File: src/rtl/gclkdiv_pkg.sv
// ------------------------------------------------------------------
// gclkdiv_pkg: state encoding and divisor constants for gclkdiv. Rev 1.0
// ------------------------------------------------------------------
`default_nettype none

package gclkdiv_pkg;

  localparam logic [1:0] ST_STOP  = 2'b00;
  localparam logic [1:0] ST_RUN   = 2'b01;
  localparam logic [1:0] ST_DRAIN = 2'b10;

  localparam int DIV_MIN = 2;
  localparam int DIV_RST = 2;

endpackage

`default_nettype wire

File: src/rtl/gclkdiv_cnt.sv
// ------------------------------------------------------------------
// gclkdiv_cnt: phase counter with wrap, divisor clamp, high-phase compare. Rev 1.0
// ------------------------------------------------------------------
`default_nettype none

module gclkdiv_cnt
  import gclkdiv_pkg::*;
#(
  parameter int WIDTH = 8
) (
  input  logic             C,
  input  logic             R,
  input  logic             clear,
  input  logic             en,
  input  logic [WIDTH-1:0] n,
  output logic [WIDTH-1:0] cnt,
  output logic             last,
  output logic             q_next
);

  logic [WIDTH-1:0] w_n;
  logic [WIDTH-1:0] w_cnt_nxt;
  logic [WIDTH:0]   w_half;

  always_comb begin
    w_n    = (n < WIDTH'(DIV_MIN)) ? WIDTH'(DIV_MIN) : n;
    w_half = ({1'b0, w_n} + (WIDTH + 1)'(1)) >> 1;
    last   = (cnt == (w_n - WIDTH'(1)));
  end

  always_comb begin
    w_cnt_nxt = cnt;
    if (clear) begin
      w_cnt_nxt = '0;
    end else if (en) begin
      w_cnt_nxt = last ? '0 : (cnt + WIDTH'(1));
    end
  end

  // High for the first ceil(N/2) counts of each period
  assign q_next = ({1'b0, w_cnt_nxt} < w_half);

  always_ff @(posedge C) begin
    if (!R) begin
      cnt <= '0;
    end else begin
      cnt <= w_cnt_nxt;
    end
  end

endmodule

`default_nettype wire

File: src/rtl/gclkdiv.sv
// ------------------------------------------------------------------
// gclkdiv: glitch-free programmable integer clock divider for gclkbuff.A. Rev 1.0
// ------------------------------------------------------------------
`default_nettype none

module gclkdiv
  import gclkdiv_pkg::*;
#(
  parameter int WIDTH = 8
) (
  input  logic             C,
  input  logic             R,
  input  logic             E,
  input  logic [WIDTH-1:0] DIV,
  input  logic             LD,
  output logic             ACK,
  output logic             Q,
  output logic             T,
  output logic             RUN
);

  logic [1:0]       r_state;
  logic [1:0]       w_state_nxt;
  logic [WIDTH-1:0] r_div;
  logic             r_ack;
  logic             r_q;
  logic             r_t;
  logic             r_run;

  logic [WIDTH-1:0] w_cnt;
  logic             w_last;
  logic             w_q_next;
  logic             w_boundary;
  logic             w_load;
  logic             w_run_d;
  logic             w_q_d;
  logic             w_t_d;
  logic             w_unused;

  gclkdiv_cnt #(
    .WIDTH (WIDTH)
  ) u_cnt (
    .C      (C),
    .R      (R),
    .clear  (r_state == ST_STOP),
    .en     (r_state != ST_STOP),
    .n      (r_div),
    .cnt    (w_cnt),
    .last   (w_last),
    .q_next (w_q_next)
  );

  // Phase count is exported for observation; the top only needs the flags
  assign w_unused = ^w_cnt;

  always_ff @(posedge C) begin
    if (!R) begin
      r_state <= ST_STOP;
      r_div   <= WIDTH'(DIV_RST);
      r_ack   <= 1'b0;
      r_q     <= 1'b0;
      r_t     <= 1'b0;
      r_run   <= 1'b0;
    end else begin
      r_state <= w_state_nxt;
      if (w_load) begin
        r_div <= DIV;
      end
      r_ack <= w_load;
      r_q   <= w_q_d;
      r_t   <= w_t_d;
      r_run <= w_run_d;
    end
  end

  always_comb begin
    w_state_nxt = r_state;
    case (r_state)
      ST_STOP:  w_state_nxt = E ? ST_RUN : ST_STOP;
      ST_RUN: begin
        if (!E) begin
          w_state_nxt = w_last ? ST_STOP : ST_DRAIN;
        end
      end
      // Re-enable mid-drain resumes without touching the phase
      ST_DRAIN: begin
        if (E) begin
          w_state_nxt = ST_RUN;
        end else if (w_last) begin
          w_state_nxt = ST_STOP;
        end
      end
      default:  w_state_nxt = ST_STOP;
    endcase
  end

  always_comb begin
    w_boundary = (r_state == ST_STOP) || w_last;
    w_load     = LD && !r_ack && w_boundary;
    w_run_d    = (w_state_nxt != ST_STOP);
    w_q_d      = w_run_d && w_q_next;
    w_t_d      = w_run_d && w_boundary;
  end

  assign ACK = r_ack;
  assign Q   = r_q;
  assign T   = r_t;
  assign RUN = r_run;

endmodule

`default_nettype wire

File: config.mk
export PLATFORM = ihp-sg13g2
export DESIGN_NAME = gclkdiv
export DESIGN_NICKNAME = d
export VERILOG_FILES = /design/src/rtl/gclkdiv_pkg.sv /design/src/rtl/gclkdiv_cnt.sv /design/src/rtl/gclkdiv.sv
export SDC_FILE = /design/constraint.sdc
export NUM_CORES = 1
export LEC_CHECK = 0
export BUFFER_PORTS_ARGS = -buffer_cell sg13g2_buf_2
export CORE_MARGIN = 18
export CORE_UTILIZATION = 61
export CTS_CLUSTER_SIZE = 6
export DETAILED_ROUTE_END_ITERATION = 10
export PLACE_DENSITY = 0.82
export SLEW_MARGIN = 20
export SYNTH_ARGS = -nofsm -noshare
export SYNTH_HDL_FRONTEND = slang
export SYNTH_SLANG_ARGS = --single-unit
File: constraint.sdc
create_clock -name C -period 2 [get_ports C]
set_clock_uncertainty 0.15 [all_clocks]
set_input_delay 0.3 -clock C [delete_from_list [all_inputs] [get_ports C]]
set_output_delay 0.3 -clock C [all_outputs]
set_load 0.05 [all_outputs]
==> metrics, run 1 <==
CTS tree=built; Seq/Total Area, Yosys=between 30% and 40%; core area=5270 sq um; dominant synthesized flop cell=dfrbpq_1; area occupied by multi-input gates=2000 sq um; Root Buffer=buf_4; multiplexer area fraction after synthesis=under 10%; DRT iter0 DRCs=302; R2R Setup Slk=0.12 ns; Final GP Congestion=about 0.48; Metal3 Use GR=11.8%; Avg Inst Size Synth=13.3 sq um; area share of the largest cell type after synthesis=32.2%; max-fanout violation count=0; relative slew slack=90.6%; Worst Path Required=1.92 ns; GR Util Metal4=0.638%; Ys Warns=1; WL/cell=20.7 microns; Die ar.=roughly 12000 sq um; final hold vios=0; XOR/XNOR share of the synthesized area=roughly 5.2%; largest family of logic cells by synthesized area=simple AND/OR/NAND/NOR gates; status=complete, no violations; CP arrival=1.79 ns; IO Port Bufs=15; post-DR vias/cell=6.22; Worst-Margin Slew=0.237 ns; vias post-DR=1942; DRT Wirelength=between 6 and 7 mm; Final Cycle Share=93.8%; RSZ-0062 raised after global routing=no; fin util=71.9%; RR Startpoint=r_div[7]; Critical Path Fanout Max=8; Synth area leader=dfrbpq_1; vias in the first global route=1914; storage element area=~1100 sq um; pwr/cell area=272 nW/um^2; placement row count=19; largest net degree at the start of global routing=9; top cells by area, synth=dfrbpq_1, a21oi_1, o21ai_1; critical path type=reg2reg; HPWL reported at the end of detailed placement=5.21 mm; Crit. Startpoint=r_div[7]; first-pass GRT wire length=10.6 mm; Worst Setup Start Kind=register; Reg2Reg Depth=9; final setup vio count=0; Hold/Removal Path Class=in2reg; fillers=272; drt first pass iters=4; Area Overhead vs Synth=13.5%; DRT antenna net count=0; fmax=between 500 and 600 MHz; Metal2 usage=19.0%; worst hold endpoint=r_div[2]; starting density of the core=63.4%; clock slew at reported path FFs=about 0.040 ns; Total Routing Usage GR=7.61%; cell count after synthesis=251; diode count=0; Tap Count=0; Die W=110 microns; max cap viols=0; post-synthesis register bit count=22; Clock Latency Late Sink=0.19 ns; crit end category=register; hold path depth=3; DRC=0; Max Slew Vio Count=0; Top Usage Layer GRT=Metal2; FF-to-FF End=Q; share of cells above drive strength 1=8.97%; grt ovf=0; post-synthesis simple-gate area fraction=between 30% and 40%; number of antenna violations at the first check in global routing=0; total clock sinks=22; IO Pins=16; synth unique cells=32; setup TNS=0 ns; clk buf depth=2; hold_sp=DIV[2]; Peak supply drop=0.00599 V; fin nets=between 300 and 400; post-synthesis compound-gate area fraction=16.1%; total CTS buffers=5; Die Y=about 110 microns; Leak Pwr=107 nW; Post-Syn Area=3340 sq um; Period minus WS final=approximately 1.9 ns; H-tree Lvls=2
-- flip-flops by register name, summed over array words and instances (netlist names) --
name       count
u_cnt.cnt      8
RUN            1
Q              1
r_div          8
T              1
r_state        2
ACK            1
-- kinds of logic (layout without fill, tap and decap cells) --
kind of cell              Yosys count  in the layout
DFF                                22             22
other                               1             22
and+or+nand+nor                   131            131
AOI/OAI and AO/OA                  53             53
xor gates and xnor gates           12             12
muxes                               3              3
buffers and inverters              29             69
-- metrics by stage --
stage               setup WS (ns)  total power [mW]  hold WS (ns)  instance area [sq um]  instances
finish                      0.124              1.03         0.129                   3790        312
global route              0.00324              1.08         0.119                   3790        312
CTS                        0.0945              1.03         0.123                   3770        311
detailed placement          0.105             0.847         0.181                   3690        304
global placement            0.129             0.844         0.179                   3690        304
floorplan                   0.272             0.798         0.189                   3500        272
-- worst max path at each step --
| stage | end | slack (ns) | cells past startpoint |
|---|---|---|---|
| global route | r_div[4] | 0.003 | 11 |
| CTS | u_cnt.cnt[3] | 0.09 | 10 |
| detailed placement | u_cnt.cnt[1] | 0.11 | 10 |
| floorplan | r_div[1] | 0.27 | 10 |
| finish | Q | 0.12 | 9 |
| global placement | Q | 0.13 | 10 |
-- worst max-delay path, stage by stage, from the launching register on --
cell,delay [ns]
dfrbpq_1,0.25
nor2_1,0.23
nand2_1,0.17
mux2_1,0.18
and4_1,0.15
nand4_1,0.17
buf_1,0.18
a21o_1,0.16
nand3_1,0.05
o21ai_1,0.06
-- per-layer routing --
layer   wire length [microns]  up-vias
Metal1                      -     1010
Metal2                   3120      848
Metal3                   2860       80
Metal4                    459        4
Metal5                     23        -
-- Yosys cell counts (4+ instances only) --
| cell type | count |
|---|---|
| nor2b_1 | 7 |
| a221oi_1 | 4 |
| nor2_1 | 19 |
| buf_4 | 6 |
| buf_2 | 6 |
| nor4_1 | 9 |
| xnor2_1 | 9 |
| a22oi_1 | 7 |
| or2_1 | 4 |
| and2_1 | 6 |
| inv_1 | 12 |
| and4_1 | 4 |
| nand2b_1 | 15 |
| nand2_1 | 22 |
| a21oi_1 | 19 |
| nand3_1 | 17 |
| o21ai_1 | 18 |
| dfrbpq_1 | 22 |
| nand4_1 | 10 |
| or3_1 | 4 |
| nor3_1 | 8 |
-- area by class of cell --
cell class / count / share of cell area (%)
Timing Repair Buffer: 50 / 10.8
Tie cell: 22 / 4.21
Clock inverter: 2 / 0.287
Sequential cell: 22 / 28.4
Inverter: 12 / 1.72
Multi-Input combinational cell: 199 / 52.7
Clock buffer: 5 / 1.91
-- what timing repair did --
item | in CTS | in global routing
hold buffers | 0 | 0
setup endpoints to repair | 0 | 15
setup buffers | 0 | 1
resized for setup | 0 | 3
-- placed cells by master (no fill, tap or decap), drive strengths merged --
master	Yosys	routed
o21ai	18	18
or3	4	4
nand3	17	17
mux2	3	3
a221oi	4	4
buf	17	55
and4	4	4
and2	6	6
nand4	10	10
nand2b	15	15
nand3b	1	1
or2	4	4
dfrbpq	22	22
xnor2	9	9
nor2b	7	7
a21o	3	3
nand2	22	22
a21oi	21	21
or4	1	1
and3	3	3
tiehi	1	22
a22oi	7	7
inv	12	14
nor3	8	8
nor2	19	19
nor4	10	10
xor2	3	3
-- where the power goes --
| part | switching (mW) | internal [mW] |
|---|---|---|
| Combinational | 0.120 | 0.0883 |
| Clock | 0.0909 | 0.0950 |
| Sequential | 0.0168 | 0.621 |
| Total | 0.228 | 0.804 |
No activity file was read; power rests on OpenSTA's default activity.
==> inputs of run 2 (changes only) <==
--- a/config.mk
+++ b/config.mk
@@ -5,12 +5,13 @@
 export SDC_FILE = /design/constraint.sdc
 export NUM_CORES = 1
 export LEC_CHECK = 0
+export ABC_AREA = 1
 export BUFFER_PORTS_ARGS = -buffer_cell sg13g2_buf_2
 export CORE_MARGIN = 18
-export CORE_UTILIZATION = 61
+export CORE_UTILIZATION = 59
 export CTS_CLUSTER_SIZE = 6
 export DETAILED_ROUTE_END_ITERATION = 10
-export PLACE_DENSITY = 0.82
+export PLACE_DENSITY = 0.81
 export SLEW_MARGIN = 20
 export SYNTH_ARGS = -nofsm -noshare
 export SYNTH_HDL_FRONTEND = slang
==> run 2 against run 1 <==
Against the previous run: the run now ends with setup timing unresolved; final area is 18% lower; flip-flop and latch count is the same; maximum frequency decreased by 6.9%; global-route usage is 1.3 points lower; sequential share of layout area rose by 6.7 points; synthesized cell count decreased by 22%; combinational power down 12%; wire length fell by 30%; clock-buffer cell count stayed put; register-to-register slack worse by 0.14 ns; critical endpoint unchanged; largest power group unchanged.
==> metrics, run 2 <==
share of cells above drive strength 1=23.0% (+14 points); DRT Wirelength=4.53 mm (-30%); post-DR vias/cell=5.33 (-14%); Critical Path Fanout Max=7 (-1); placed inst area=2880 sq um (-22%); IO Pins=16 (unchanged); Crit. Startpoint=r_div[6]; Setup WS pre-CTS=0.0404 ns (-0.0650 ns); Power Total=0.961 mW (-6.9%); fin util=73.3% (+1.4 points); crit end category=register; drt first pass iters=4 (unchanged); top-count cell post-synth=nand2_1; worst hold slack=0.0844 ns (-0.0442 ns); first-pass GRT wire length=7.34 mm (-31%); Max Slew Vio Count=0 (unchanged); number of antenna violations at the first check in global routing=0 (unchanged); RR Startpoint=r_div[6]; commonest cells after routing, fill and taps aside=inv_1, nand2_1, tiehi, buf_2, nor2_1; Placed Cells=234 (-23%); WL/cell=17.7 microns (-15%); DRT antenna net count=0 (unchanged); final instance area=3100 sq um (-18%); area occupied by multi-input gates=1320 sq um (-34%); post-synthesis register bit count=22 (unchanged); pwr/cell area=310 nW/um^2 (+14%); biggest regs=r_div x8, u_cnt.cnt x8, r_state x2; Period minus WS final=2.02 ns (+0.139 ns); CP max stage delay=0.22 ns (-0.03 ns); max cap viols=0 (unchanged); Avg Inst Size Synth=13.3 sq um (-0.34%); DRC=0 (unchanged); Die W=102 microns (-7.1%); relative slew slack=90.6% (about the same); total CTS buffers=5 (unchanged); Worst-Margin Slew=0.236 ns (-0.00111 ns); core area=4230 sq um (-20%); Post-Syn Area=2590 sq um (-23%); setup TNS=-0.0153 ns (-0.0153 ns); area share of the largest cell type after synthesis=41.6% (+9.4 points); top cells by area, synth=dfrbpq_1, nand2_1, xnor2_1; clk buf depth=2 (unchanged); Seq/Total Area, Yosys=41.6% (+9.4 points); Peak supply drop=0.00279 V (-53%); Area Overhead vs Synth=19.6%; Ys Warns=1 (unchanged); status=finished, violations left; fin nets=268 (-17%); critical path type=reg2reg; Hold/Removal Path Class=in2reg; placement row count=17 (-2); fillers=215 (-21%); largest net degree at the start of global routing=9 (unchanged); storage element area=1090 sq um (+1.0%); DRT iter0 DRCs=118 (-61%); failing checks=setup timing; starting density of the core=61.3% (-2.1 points); max-fanout violation count=0 (unchanged); Die ar.=10500 sq um (-14%); Leak Pwr=82.9 nW (-22%); most frequent CP cell=nand2_2; Tap Count=0 (unchanged); fmax=496 MHz (-6.9%); CP Cell Sequence=nor2_2 > nand2_2 > nor2_2 > nor3_2 > nand3_1 > buf_1 > nand2_1 > nand2_1 > nand2_2 > nand2_2 > nor2_2 > nand2_2 > nand2_2 > nor2_2 > nor2_2 > nand2_2 > nand2_2 > nand2_2 > nand2_2 > nand2_2 > nand2_2 > nand2_2 > a21oi_2; cell count after synthesis=195 (-22%); CTS tree=built; CP arrival=1.95 ns (+0.16 ns); diode count=0 (unchanged); Die Y=102 microns (-7.1%); final setup vio count=1 (+1); final hold vios=0 (unchanged); IO Port Bufs=15 (unchanged); final worst slack=-0.0153 ns (-0.139 ns); Total Routing Usage GR=6.28% (-1.3 points); Clock Latency Late Sink=0.20 ns (about the same); Root Buffer=buf_2; Final GP Congestion=0.502 (+5.5%); Layout Cells excl Fill=256 (-18%); Synth area leader=dfrbpq_1; Post-synth top cells=nand2_1, inv_1, dfrbpq_1; Worst Setup Start Kind=register; vias in the first global route=1279 (-33%); hold_sp=E; dominant synthesized flop cell=dfrbpq_1; synth unique cells=24 (-25%); RSZ-0062 raised after global routing=yes; vias post-DR=1365 (-30%); clock slew at reported path FFs=0.07 ns (+0.03 ns); grt ovf=0 (unchanged); HPWL reported at the end of detailed placement=3.60 mm (-31%); Crit-path slowest cell=dfrbpq_2; total clock sinks=22 (unchanged); Final Cycle Share=101% (+6.9 points); H-tree Lvls=2 (unchanged); Worst Path Required=1.93 ns (about the same)
==> run 2: per-layer routing <==
metal / global-route usage (%) / up-vias / wire, microns
Metal1: - / 723 / -
Metal2: 18.0 / 587 / 2580
Metal3: 8.26 / 55 / 1630
Metal4: 0.280 / 0 / 321
Metal5: 0 / - / 0
==> run 2: timing repair <==
action,4_1_cts,5_1_grt
setup buffers,0,15
endpoints found under the hold margin,0,0
hold buffers,0,0
gates resized for setup,0,16
setup endpoints to repair,0,10
==> run 2: report_power, final <==
part / total, mW / internal, mW / switching (mW)
clock: 0.145 / 0.0530 / 0.0918
combinational: 0.184 / 0.0702 / 0.114
sequential: 0.632 / 0.621 / 0.0109
==> run 2: kinds of logic after synthesis <==
group,count (synthesis),synth area share (%)
AO/OA/AOI/OAI,23,8.34
flip-flops,22,41.6
other,1,0.280
AND/OR/NAND/NOR,102,34.0
XOR/XNOR,13,7.29
buffers and inverters,34,8.48
==> run 2: path summary, 6_finish.rpt <==
check | to | slack (ns) | depth (start not counted)
max | Q | -0.02 | 23
min | r_state[1] | 0.08 | 2
max reg2reg | Q | -0.02 | 23
min reg2reg | r_div[7] | 0.17 | 2
==> run 2: layout make-up <==
class | count | area share, %
clock buffer | 5 | 1.46
clock inverter | 2 | 0.351
inverter | 31 | 5.74
multi-input combinational | 138 | 42.5
sequential | 22 | 35.1
tie | 22 | 5.16
timing repair buffer | 36 | 9.67
==> run 2: critical path, delay by kind of cell, from the launching register on <==
| family | cells | cell delay, ns |
|---|---|---|
| and+or+nand+nor | 21 | 1.37 |
| DFF | 1 | 0.22 |
| AOI/OAI and AO/OA | 1 | 0.06 |
| buffers and inverters | 1 | 0.11 |
